`src/rtl/instr_fetch.sv`:
```
// Instruction fetch stage: credit-limited request issue, in-order response
// buffering with branch flush and discard of stale in-flight responses.
module instr_fetch #(
    parameter logic [63:0] RESET_PC = 64'h0000_0000_0000_0000,
    parameter int          DEPTH    = 2
) (
    input  logic        clk,
    input  logic        rst_n,

    output logic        imem_req_valid,
    input  logic        imem_req_ready,
    output logic [63:0] imem_addr,
    input  logic        imem_rsp_valid,
    input  logic [31:0] imem_rsp_data,

    input  logic        br_taken,
    input  logic [63:0] br_target,

    input  logic        id_ready,
    output logic        if_valid,
    output logic [31:0] if_instr,
    output logic [63:0] if_pc,
    output logic [6:0]  if_opcode,

    output logic        err_spurious
);

    // Counters hold 0..DEPTH; pointers index the DEPTH-entry ring.
    localparam int CNT_W = $clog2(DEPTH + 1);
    localparam int PTR_W = (DEPTH > 1) ? $clog2(DEPTH) : 1;

    logic [63:0]      fetch_pc_q, fetch_pc_d;
    logic [63:0]      rsp_pc_q, rsp_pc_d;
    logic [CNT_W-1:0] outstanding_q, outstanding_d;
    logic [CNT_W-1:0] discard_q, discard_d;
    logic [CNT_W-1:0] buf_count_q, buf_count_d;
    logic [PTR_W-1:0] rd_ptr_q, rd_ptr_d;
    logic [PTR_W-1:0] wr_ptr_q, wr_ptr_d;
    logic             err_spurious_q, err_spurious_d;

    logic [31:0]      buf_instr_q [DEPTH];
    logic [63:0]      buf_pc_q    [DEPTH];

    logic             credit_ok;
    logic             req_fire;
    logic             rsp_accept;
    logic             rsp_spurious;
    logic             push;
    logic             pop;
    logic [63:0]      br_pc;
    logic             unused_br_lsb;

    assign br_pc         = {br_target[63:2], 2'b00};
    assign unused_br_lsb = ^br_target[1:0];

    assign credit_ok = ({1'b0, outstanding_q} + {1'b0, buf_count_q}) < (CNT_W + 1)'(DEPTH);

    // NOTE: the credit test alone is true out of reset, so rst_n gates the
    // request combinationally to keep it low for the whole reset assertion.
    assign imem_req_valid = rst_n & credit_ok & ~br_taken;
    assign imem_addr      = fetch_pc_q;
    assign req_fire       = imem_req_valid & imem_req_ready;

    assign rsp_accept   = imem_rsp_valid & (outstanding_q != '0);
    assign rsp_spurious = imem_rsp_valid & (outstanding_q == '0);
    assign push         = rsp_accept & (discard_q == '0) & ~br_taken;

    assign if_valid     = (buf_count_q != '0);
    assign if_instr     = buf_instr_q[rd_ptr_q];
    assign if_pc        = buf_pc_q[rd_ptr_q];
    assign if_opcode    = if_instr[6:0];
    assign pop          = if_valid & id_ready;
    assign err_spurious = err_spurious_q;

    always_comb begin
        fetch_pc_d     = fetch_pc_q;
        rsp_pc_d       = rsp_pc_q;
        outstanding_d  = outstanding_q;
        discard_d      = discard_q;
        buf_count_d    = buf_count_q;
        rd_ptr_d       = rd_ptr_q;
        wr_ptr_d       = wr_ptr_q;
        err_spurious_d = err_spurious_q | rsp_spurious;

        case ({req_fire, rsp_accept})
            2'b10:   outstanding_d = outstanding_q + CNT_W'(1);
            2'b01:   outstanding_d = outstanding_q - CNT_W'(1);
            default: outstanding_d = outstanding_q;
        endcase

        if (br_taken) begin
            // Everything still in flight belongs to the wrong path; a response
            // landing this cycle is already retired from that count.
            fetch_pc_d  = br_pc;
            rsp_pc_d    = br_pc;
            discard_d   = rsp_accept ? (outstanding_q - CNT_W'(1)) : outstanding_q;
            buf_count_d = '0;
            rd_ptr_d    = '0;
            wr_ptr_d    = '0;
        end else begin
            if (req_fire) begin
                fetch_pc_d = fetch_pc_q + 64'd4;
            end

            if (rsp_accept && (discard_q != '0)) begin
                discard_d = discard_q - CNT_W'(1);
            end

            if (push) begin
                rsp_pc_d = rsp_pc_q + 64'd4;
                wr_ptr_d = wr_ptr_q + PTR_W'(1);
            end

            if (pop) begin
                rd_ptr_d = rd_ptr_q + PTR_W'(1);
            end

            case ({push, pop})
                2'b10:   buf_count_d = buf_count_q + CNT_W'(1);
                2'b01:   buf_count_d = buf_count_q - CNT_W'(1);
                default: buf_count_d = buf_count_q;
            endcase
        end
    end

    always_ff @(posedge clk or negedge rst_n) begin
        if (!rst_n) begin
            fetch_pc_q     <= RESET_PC;
            rsp_pc_q       <= RESET_PC;
            outstanding_q  <= '0;
            discard_q      <= '0;
            buf_count_q    <= '0;
            rd_ptr_q       <= '0;
            wr_ptr_q       <= '0;
            err_spurious_q <= 1'b0;
        end else begin
            fetch_pc_q     <= fetch_pc_d;
            rsp_pc_q       <= rsp_pc_d;
            outstanding_q  <= outstanding_d;
            discard_q      <= discard_d;
            buf_count_q    <= buf_count_d;
            rd_ptr_q       <= rd_ptr_d;
            wr_ptr_q       <= wr_ptr_d;
            err_spurious_q <= err_spurious_d;
        end
    end

    // NOTE: buffer storage is deliberately not reset; if_valid qualifies every
    // read, so only the count and pointers need a defined reset value.
    always_ff @(posedge clk) begin
        if (push) begin
            buf_instr_q[wr_ptr_q] <= imem_rsp_data;
            buf_pc_q[wr_ptr_q]    <= rsp_pc_q;
        end
    end

endmodule

```
`config.mk`:
```
export PLATFORM = asap7
export DESIGN_NAME = instr_fetch
export DESIGN_NICKNAME = d
export VERILOG_FILES = /design/src/rtl/instr_fetch.sv
export SDC_FILE = /design/constraint.sdc
export NUM_CORES = 1
export LEC_CHECK = 0
export ABC_AREA = 1
export BUFFER_PORTS_ARGS = -buffer_cell BUFx2_ASAP7_75t_R
export CORE_MARGIN = 1.5
export CORE_UTILIZATION = 45
export CORNER = TC
export CTS_CLUSTER_DIAMETER = 25
export CTS_CLUSTER_SIZE = 10
export DETAILED_ROUTE_END_ITERATION = 10
export PLACE_DENSITY = 0.75
export SETUP_SLACK_MARGIN = 15.0
export SYNTH_ARGS = -nofsm -noshare
export SYNTH_HDL_FRONTEND = slang
export SYNTH_SLANG_ARGS = --single-unit
```
`constraint.sdc`:
```
# times in ps, capacitances in fF
create_clock -name clk -period 410 [get_ports clk]
set_input_delay 123 -clock clk [delete_from_list [all_inputs] [get_ports clk]]
set_output_delay 123 -clock clk [all_outputs]
set_load 0.5 [all_outputs]
```
# Word level (Yosys, flattened, before mapping)
# Memories as Yosys holds them, arrays and structs flattened.
# Cells that the tools add are included.
# classes
n_addsub	10
order_cmp	1
eq_ne	4
n_mux	16
bitwise	10
reduce_logical	12
# op_table
cell	count
$mux 64	4
$add 64x3->64 const B	2
$reduce_bool 2->1	8
$and 1x1->1	8
$mux 2	4
$pmux 2 s2	2
$mux 1	6
$sub 2x1->2 const B	3
$add 2x1->2 const B	2
$eq 2x1->1 const B	2
$eq 2x2->1 const B	2
$logic_not 2->1	2
$add 2x2->3	1
$lt 3x2->1 const B	1
$reduce_bool 3->1	1
$add 1x1->1 const B	2
$logic_and 1x1->1	1
$not 1->1	1
$or 1x1->1	1
# word_totals
ff_bits	137
ramBits	192
output_inout_bits	170
memories	2
# memory_table
name	words	word_bits	rd	rd_ports_with_merged_regs	write_ports	line_no	source
buf_pc_q	2	64	1	0	1	42	logic [63:0] buf_pc_q [DEPTH];
buf_instr_q	2	32	1	0	1	41	logic [31:0] buf_instr_q [DEPTH];

# Depth between registers and ports, before layout
# Gate-level depths: netlist of the first run.
# logic_depth
word_depth	7
ltp_mapped	10
ltp_nobuf	10

# Worst setup path after synthesis of the first run
# No wires, ideal clock.
# synth_timing
path_kind	input to output
start	in br_taken
end	out imem_req_valid
t_arrival_ps	220.5
t_required_ps	287.0
slack_ps	66.5
stages	5
n_path_buf	2
path_cell_list	BUFx6f -> INVx4 -> AND4x1 -> OA21x2 -> BUFx6f
# synth_between
elab_chain_len	2
# synth_lines
item	line_no	source
from (decl)	16	input logic br_taken,
$not 1->1	60	assign imem_req_valid = rst_n & credit_ok & ~br_taken;
$and 1x1->1	60	
to (decl)	10	output logic imem_req_valid,
# Every way passes these cells.

# Worst setup path in the final report of the first run
# layout_timing
start	reg rd_ptr_q
end	out if_pc[19]
# layout_between
elab_chain_len	1
# layout_lines
item	line_no	source
from (decl)	37	logic [PTR_W-1:0] rd_ptr_q, rd_ptr_d;
from (signal assigned)	142	rd_ptr_q <= rd_ptr_d;
$mem_v2 2x64	-	
to (decl)	22	output logic [63:0] if_pc,
# Every way passes these cells.

==> flow_summary.yaml, run 1 <==
outcome:
  status: "finished with violations"
  violations: "setup timing"
sta:
  fmaxAchievable_mhz: 2430
  clock_skew_ps: 10.9
  worst_slack_ps: -0.988
  min_period_ps: 411
  setup_viol: 1
  slew_violations: 0
  hold_slack_ps: 51.4
  maxSlewHeadroom_pct: 10.7
  setup_tns_ps: -0.988
  rsz0062_at_grt: "true"
  worstMarginPinSlew_ps: 286
  finalCritPeriodShare_pct: 100
  hold_viol_final: 0
logic_synthesis:
  synth_area_um2: 279
  ys_warn_count: 1
  synthDistinctLibCells: 35
  syn_area_per_cell_um2: 0.127
  synth_seq_cells: 321
  synthCells: 2193
  yosysSeqAreaShare_pct: 37.7
drt:
  routedWlPerCell_um: 2.54
  ant_nets: 0
  vias_per_cell: 7.32
  drtPass1Iterations: 4
  via_count: 20300
  drtIter0Drc: 361
  drc_errors: 0
  routed_wl_um: 7030
critical_path:
  worst_setup_path_start_kind: "flop"
  critical_path_arrival_ps: 288
  crit_fanout: 31
  end_kind: "primary output"
  path_class: "flop to primary output"
  required_ps: 287
clocking:
  path_clk_slew_ps: 11
  clock_sinks: 321
  cts_made_buffers: 38
  clk_latency_ps: 96
  hold_buffers: 0
  cts_tree: "built"
  cts_buffer_depth: 3
  cts_root_buffer: "BUFx8"
  cts_max_level: 2
floorplan:
  die_h_um: 27.9
  std_cell_rows: 91
  coreArea_um2: 612
  die_w_um: 27.9
  initial_core_util_pct: 45.7
  pin_count: 272
  dieArea_um2: 779
layout:
  final_area_um2: 327
  layout_commonest_cell: "NOR2x1"
  layout.cells.non_filler: 2769
  final_nets: 2674
  antenna_cells: 0
  drive_gt1_share_pct: 28.7
  areaGrowthSynthToFinish_pct: 17.0
  final_cell_mix: "NOR2x1, NAND2x1, BUFx2"
global_route:
  grt_max_degree: 134
  grt_pass1_wl_um: 10400
  gr-total-overflow: 0
  grt_use_total_pct: 10.6
  grt_pass1_vias: 18300
place:
  place_inst: 2699
  place_congestion: 0.643
  place_area_um2: 306
  dpl.hpwl_um: 5370
  io_buffer_count: 265
power:
  total_power_uw: 4600
  irDropWorstVdd_mv: 4.44
  power_leakage_uw: 0.250
  power.density_nw_per_um2: 14100
worst_hold_path:
  hp-class: "primary input to flop"
run:
  drv_cap: 0
-- final timing paths --
| path | start | end | slack, ps | depth (start not counted) |
|---|---|---|---|---|
| max | rd_ptr_q$_DFFE_PN0P_ | if_pc[19] | -1 | 5 |
| min | imem_rsp_data[26] | buf_instr_q[0][26]$_DFFE_PP_ | 51 | 2 |
| max reg2reg | outstanding_q[0]$_DFFE_PN0P_ | buf_instr_q[1][12]$_DFFE_PP_ | 67 | 8 |
| min reg2reg | discard_q[0]$_DFFE_PN0P_ | discard_q[0]$_DFFE_PN0P_ | 65 | 1 |
| max in group asynchronous | rst_n | rsp_pc_q[59]$_DFFE_PN0P_ | 249 | 2 |
| min in group asynchronous | rst_n | imem_addr[4]$_DFFE_PN0P_ | 59 | 2 |
-- kinds of logic (layout without fill, tap and decap cells) --
| kind of cell | Yosys count | count (layout) | synth area share, % |
|---|---|---|---|
| flops | 321 | 321 | 37.7 |
| other cells | 2 | 137 | 0.0313 |
| xor+xnor | 47 | 47 | 2.70 |
| compound gates | 590 | 590 | 22.7 |
| buf+inv | 277 | 536 | 5.96 |
| simple gates | 956 | 956 | 30.9 |
-- registers in the layout (all words and copies together), names as in the netlist --
signal,flops
buf_pc_q,124
err_spurious,1
rd_ptr_q,1
buf_count_q,2
buf_instr_q,64
imem_addr,62
wr_ptr_q,1
discard_q,2
outstanding_q,2
rsp_pc_q,62
-- layer usage --
layer	vias up	part of all wire, %	routed length (µm)	track usage [%]
M7	-	0	0	0
M6	0	0	0	0
M5	0	3.6	256	2.37
M4	212	13	944	4.02
M3	1334	46	3270	20.7
M2	11100	36	2560	24.8
M1	7623	-	-	-
-- through the flow --
step,utilization (%),setup slack [ps]
floorplan,-,66.5
global placement,50.0,19.5
detailed placement,50.0,18.2
CTS,53.0,-1.24
global route,53.4,-15.1
finish,53.4,-0.988
-- layout make-up --
class	count	area, µm²
clock buffer	52	12.7
clock inverter	3	1.08
fill	3004	285
inverter	167	7.58
multi-input combinational	1593	160
sequential	321	105
tap	182	5.31
tie	137	5.99
timing repair buffer	313	28.6
timing repair inverter	1	0.102
-- critical path: stages, from the launching register on --
cell	delay, ps
DFFASRHQNx1	59
BUFx10	36
BUFx12f	30
AND2x4	25
AOI21x1	16
BUFx3	21
-- synth_stat cells, drive strengths merged --
cell type | count | share of area (%)
NOR2 | 377 | 12
NAND2 | 319 | 10
AOI21 | 194 | 8.1
AND2 | 188 | 5.9
DFFHQN | 188 | 20
INV | 167 | 2.7
AO21 | 153 | 4.8
DFFASRHQN | 133 | 18
OAI21 | 124 | 5.2
BUF | 110 | 3.3
OA21 | 104 | 3.8
XOR2 | 44 | 2.5
AND3 | 29 | 0.91
NAND3 | 16 | 0.92
OR3 | 9 | 0.28
AND4 | 7 | 0.26
AO221 | 6 | 0.31
OR2 | 6 | 0.19
AO32 | 4 | 0.17
NOR3 | 4 | 0.23
AO31 | 3 | 0.25
XNOR2 | 3 | 0.17
AOI22 | 1 | 0.052
OAI22 | 1 | 0.052
OR4 | 1 | 0.037
TIEHI | 1 | 0.016
TIELO | 1 | 0.016
-- where the power goes --
group	internal (µW)	switching [µW]	leakage (µW)
clock	643	400	0.0202
combinational	1000	836	0.164
sequential	1420	293	0.0655
total	3070	1530	0.250
-- timing repair --
item | CTS | global route
gates resized for setup | 86 | 57
cloned | 2 | 6
hold endpoints to repair | 0 | 0
pin swaps | 23 | 11
endpoints found under the setup margin | 101 | 101
setup buffers | 5 | 2
Power figures use the tool's default switching activity.
==> run 2: changes to the inputs <==
--- a/config.mk
+++ b/config.mk
@@ -14,6 +14,7 @@
 export CTS_CLUSTER_SIZE = 10
 export DETAILED_ROUTE_END_ITERATION = 10
 export PLACE_DENSITY = 0.75
+export RECOVER_POWER = 100
 export SETUP_SLACK_MARGIN = 15.0
 export SYNTH_ARGS = -nofsm -noshare
 export SYNTH_HDL_FRONTEND = slang
==> run 2 against run 1 <==
Net effect: the flow finishes with violations (capacitance limit, slew limit, setup timing); sequential power barely moved; worst hold slack barely moved; flip-flop and latch count did not move; final area barely moved; largest power group unchanged; largest cell class unchanged; clock-buffer cell count did not move.
==> flow_summary.yaml, run 2 (synthesis results as in run 1) <==
sta:
  worst_slack_ps: -0.936
  worstMarginPinSlew_ps: 636
  maxSlewHeadroom_pct: -98.8
  slew_violations: 134
  setup_tns_ps: -0.936
  rsz0062_at_grt: "true"
  hold_viol_final: 0
  setup_viol: 1
  hold_slack_ps: 51.4
  min_period_ps: 411
  clock_skew_ps: 10.9
  fmaxAchievable_mhz: 2430
  finalCritPeriodShare_pct: 100
worst_hold_path:
  hp-class: "primary input to flop"
floorplan:
  die_w_um: 27.9
  std_cell_rows: 91
  dieArea_um2: 779
  initial_core_util_pct: 45.7
  coreArea_um2: 612
  die_h_um: 27.9
  pin_count: 272
critical_path:
  critPathBufInv: 3
  critical_path_arrival_ps: 288
  end_kind: "primary output"
  path_class: "flop to primary output"
  path_delay_family: "buffers and inverters"
  slowest_delay_ps: 59
  crit_fanout: 31
  required_ps: 287
  worst_setup_path_start_kind: "flop"
  cp_slowest_cell: "DFFASRHQNx1"
  path_cells: "BUFx10, BUFx12f, AND2x4, AOI21x1, BUFx3"
place:
  dpl.hpwl_um: 5370
  place_area_um2: 306
  io_buffer_count: 265
  pre_cts_slack_ps: 18.2
  place_congestion: 0.643
power:
  power.density_nw_per_um2: 14100
  power_leakage_uw: 0.249
  pwr-share-comb_pct: 40.0
  power_switching_uw: 1530
  seqPwrFrac_pct: 37.3
  p_clk_share_pct: 22.7
  irDropWorstVdd_mv: 4.44
  p_int_uw: 3070
  sw_frac_of_total_pct: 33.2
clocking:
  cts_max_level: 2
  cts_root_buffer: "BUFx8"
  clock_sinks: 321
  cts_tree: "built"
  clk_latency_ps: 96
  cts_made_buffers: 38
  cts_buffer_depth: 3
  path_clk_slew_ps: 11
layout:
  final_cell_mix: "NOR2x1, NAND2x1, BUFx2"
  fillers: 3005
  final_nets: 2674
  largest_reg_flops: 124
  drive_gt1_share_pct: 28.6
  antenna_cells: 0
  final_area_um2: 327
  reg_top3: "buf_pc_q: 124 flops, buf_instr_q: 64 flops"
  layout_commonest_cell: "NOR2x1"
  regMostFlops: "buf_pc_q"
  areaGrowthSynthToFinish_pct: 16.9
drt:
  drtPass1Iterations: 4
  drc_errors: 0
  drtIter0Drc: 368
  m3_length_um: 3260
  routed_wl_um: 7020
  ant_nets: 0
  wl_m4_um: 951
  vias_per_cell: 7.32
  via_count: 20300
  drt-m2-wl_um: 2550
  routedWlPerCell_um: 2.54
outcome:
  status: "finished with violations"
  violations: "capacitance limit, slew limit, setup timing"
global_route:
  grt_pass1_vias: 18300
  grt_pass1_wl_um: 10400
  gr-total-overflow: 0
  grt_use_total_pct: 10.6
  grt_max_degree: 134
run:
  drv_cap: 1
[run 2: changes by cell type in the layout (fill, tap and decap cells not counted)]
cell	change
NOR2x2	-1
NOR2x1	+1
BUFx10	-1
BUFx2	+1
[run 2: path summary, 6_finish.rpt]
path	depth (start not counted)	end	slack (ps)	start
setup / recovery	5	if_pc[19]	-0.9	rd_ptr_q$_DFFE_PN0P_
hold reg to reg	1	discard_q[0]$_DFFE_PN0P_	65	discard_q[0]$_DFFE_PN0P_
hold / removal	2	buf_instr_q[0][26]$_DFFE_PP_	51	imem_rsp_data[26]
max in group asynchronous	2	rsp_pc_q[59]$_DFFE_PN0P_	81	rst_n
min in group asynchronous	2	imem_addr[4]$_DFFE_PN0P_	188	rst_n
setup reg to reg	8	buf_instr_q[1][12]$_DFFE_PP_	57	outstanding_q[0]$_DFFE_PN0P_
[run 2: repair_timing]
action	in CTS	in global routing
setup buffers	5	2
cloned	2	6
setup endpoints to repair	101	101
hold buffers	0	0
pin swaps	23	11
resized for setup	86	57
[run 2: layout make-up]
| class | instances | area (µm²) | area share, % |
|---|---|---|---|
| clock buffer | 52 | 12.7 | 3.90 |
| clock inverter | 3 | 1.08 | 0.330 |
| inverter | 167 | 7.58 | 2.32 |
| multi-input combinational | 1593 | 160 | 49.0 |
| sequential | 321 | 105 | 32.2 |
| tap | 182 | 5.31 | 1.63 |
| tie | 137 | 5.99 | 1.84 |
| timing repair buffer | 313 | 28.5 | 8.72 |
| timing repair inverter | 1 | 0.102 | 0.0313 |
[run 2: power by group through the flow]
stage	combinational (µW)	clock (µW)	sequential [µW]
finish	1840	1040	1710
global route	1940	1080	1740
CTS	1800	1050	1710
detailed placement	1690	0	1720
global placement	1670	0	1710
floorplan	1290	0	1690
[run 2: through the flow]
step	std cells	util [%]	power, µW
floorplan	2328	-	2980
global placement	2699	50.0	3390
detailed placement	2699	50.0	3410
CTS	2761	53.0	4560
global route	2769	53.4	4760
finish	2769	53.4	4600
[run 2: routing by layer]
metal / share of wire [%] / up-vias / track usage, %
M7: 0 / - / 0
M1: - / 7623 / -
M2: 36 / 11100 / 24.8
M4: 14 / 207 / 4.02
M3: 46 / 1341 / 20.7
M5: 3.7 / 0 / 2.37
M6: 0 / 0 / 0
[run 2: worst register-to-register path, stage by stage (launching register included)]
cell and delay (ps):
DFFASRHQNx1 72, AND2x2 33, NOR2x1 23, NAND2x2 27
INVx2 24, NAND2x2 19, BUFx24 35, NAND2x1 77
OA21x2 27
==> run 3: changes to the inputs <==
--- a/config.mk
+++ b/config.mk
@@ -6,14 +6,13 @@
 export NUM_CORES = 1
 export LEC_CHECK = 0
 export ABC_AREA = 1
-export BUFFER_PORTS_ARGS = -buffer_cell BUFx2_ASAP7_75t_R
 export CORE_MARGIN = 1.5
 export CORE_UTILIZATION = 45
 export CORNER = TC
 export CTS_CLUSTER_DIAMETER = 25
-export CTS_CLUSTER_SIZE = 10
 export DETAILED_ROUTE_END_ITERATION = 10
-export PLACE_DENSITY = 0.75
+export DONT_BUFFER_PORTS = 1
+export PLACE_DENSITY = 0.71
 export RECOVER_POWER = 100
 export SETUP_SLACK_MARGIN = 15.0
 export SYNTH_ARGS = -nofsm -noshare
==> run 3 against run 2 <==
Net effect: the flow now finishes without violations; critical path type unchanged; cell count is 11% lower; via count fell by 6.8%; flip-flop and latch count unchanged; wire length decreased by 1.3%; critical path depth down 1.
==> flow_summary.yaml, run 3 (synthesis results as in run 1) <==
clocking:
  cts_tree: "built"
  cts_max_level: 1
  clk_latency_ps: 95
  cts_buffer_depth: 3
  cts_made_buffers: 20
  path_clk_slew_ps: 16
  clock_sinks: 321
  cts_root_buffer: "BUFx8"
drt:
  vias_per_cell: 7.62
  drc_errors: 0
  ant_nets: 0
  drt-m2-wl_um: 2380
  via_count: 18900
  routedWlPerCell_um: 2.80
  drtIter0Drc: 255
  wl_m4_um: 1060
  routed_wl_um: 6930
  drtPass1Iterations: 4
  m3_length_um: 3230
sta:
  finalCritPeriodShare_pct: 95.5
  slew_violations: 0
  worstMarginPinSlew_ps: 242
  hold_viol_final: 0
  maxSlewHeadroom_pct: 24.5
  setup_viol: 0
  fmaxAchievable_mhz: 2550
  setup_tns_ps: 0
  min_period_ps: 392
  rsz0062_at_grt: "true"
  clock_skew_ps: 10.3
global_route:
  grt_pass1_wl_um: 10100
  grt_max_degree: 135
  grt_use_total_pct: 10.4
  gr-total-overflow: 0
  grt_pass1_vias: 16900
layout:
  layout.cells.non_filler: 2478
  largest_reg_flops: 124
  final_cell_mix: "NOR2x1, NAND2x1, AOI21x1"
  reg_top3: "buf_pc_q: 124 flops, buf_instr_q: 64 flops"
  final_area_um2: 296
  areaGrowthSynthToFinish_pct: 6.12
  antenna_cells: 0
  final_nets: 2384
  drive_gt1_share_pct: 18.9
  regMostFlops: "buf_pc_q"
  layout_commonest_cell: "NOR2x1"
power:
  p_int_uw: 2570
  power.density_nw_per_um2: 13300
  pwr-share-comb_pct: 37.9
  total_power_uw: 3960
  sw_frac_of_total_pct: 34.9
  power_switching_uw: 1380
  irDropWorstVdd_mv: 4.00
  power_leakage_uw: 0.212
  seqPwrFrac_pct: 43.0
  p_clk_share_pct: 19.0
critical_path:
  r2r_setup_slack_ps: 21
  path_class: "flop to primary output"
  required_ps: 287
  rr_endpoint: "buf_pc_q[1][54]$_DFFE_PP_"
  worst_setup_path_start_kind: "flop"
  end_kind: "primary output"
  crit_fanout: 21
  reg2reg_depth: 7
  r2r-start: "outstanding_q[0]$_DFFE_PN0P_"
  critical_path_arrival_ps: 269
floorplan:
  die_w_um: 27.9
  dieArea_um2: 779
  std_cell_rows: 91
  die_h_um: 27.9
  coreArea_um2: 612
  pin_count: 272
  initial_core_util_pct: 45.7
place:
  place_congestion: 0.636
  place_area_um2: 285
  dpl.hpwl_um: 5390
  place_inst: 2433
  io_buffer_count: 0
run:
  drv_cap: 0
worst_hold_path:
  hp-class: "primary input to async pin"
outcome:
  status: "complete, no violations"
-- run 3: changes by cell type in the layout (fill, tap and decap cells not counted), moves of 10 or more --
cell     delta
NAND2x1    +10
NAND2x2    -10
BUFx3      -68
BUFx2     -199
BUFx16f    -14
AND2x2     +24
AND2x4     -24
-- run 3: per-stage QoR --
stage | util, % | setup slack [ps] | hold slack (ps)
2_1_floorplan | - | 66.5 | 61.6
3_3_place_gp | 46.7 | 27.3 | 63.4
3_5_place_dp | 46.7 | 30.9 | 64.3
4_1_cts | 48.5 | 15.7 | 9.67
5_1_grt | 48.5 | 5.21 | 3.93
6_report | 48.5 | 18.4 | 7.87
-- run 3: power groups by stage --
stage | Combinational (µW) | Clock (µW) | Sequential (µW)
2_1_floorplan | 1290 | 0 | 1690
6_report | 1500 | 753 | 1700
3_3_place_gp | 1430 | 0 | 1710
5_1_grt | 1600 | 783 | 1720
4_1_cts | 1500 | 757 | 1700
3_5_place_dp | 1450 | 0 | 1720
-- run 3: layout make-up --
class | count | area [µm²]
tap | 182 | 5.31
clock inverter | 4 | 0.598
inverter | 167 | 7.44
sequential | 321 | 105
tie | 137 | 5.99
clock buffer | 32 | 7.99
timing repair buffer | 42 | 6.02
fill | 3110 | 315
multi-input combinational | 1593 | 158
-- run 3: worst max-delay path, stage by stage (launching register included) --
cell and delay [ps]:
DFFASRHQNx1 60, BUFx6f 28, BUFx16f 25, AND2x4 30, AOI21x1 16
-- run 3: worst max path at each step --
stage	from	to	slack, ps	cells past startpoint
global placement	rst_n	imem_addr[3]$_DFFE_PN0P_	27	6
detailed placement	br_taken	buf_count_q[0]$_DFFE_PN0P_	31	7
finish	rd_ptr_q$_DFFE_PN0P_	if_pc[52]	18	4
global route	rd_ptr_q$_DFFE_PN0P_	if_instr[29]	5	4
floorplan	br_taken	imem_req_valid	66	5
CTS	rd_ptr_q$_DFFE_PN0P_	if_pc[55]	16	4
-- run 3: timing repair --
item	CTS	global route
cloned	3	3
hold endpoints to repair	0	0
setup buffers	1	2
setup endpoints to repair	101	93
hold buffers	0	0
pin swaps	15	48
resized for setup	42	23
-- run 3: metal layers --
layer | up-vias | part of all wire, % | track usage [%]
M6 | 0 | 0 | 0
M3 | 1223 | 47 | 20.4
M4 | 221 | 15 | 5.37
M1 | 7042 | - | -
M2 | 10400 | 34 | 23.1
M5 | 2 | 3.7 | 2.09
M7 | - | 0 | 0
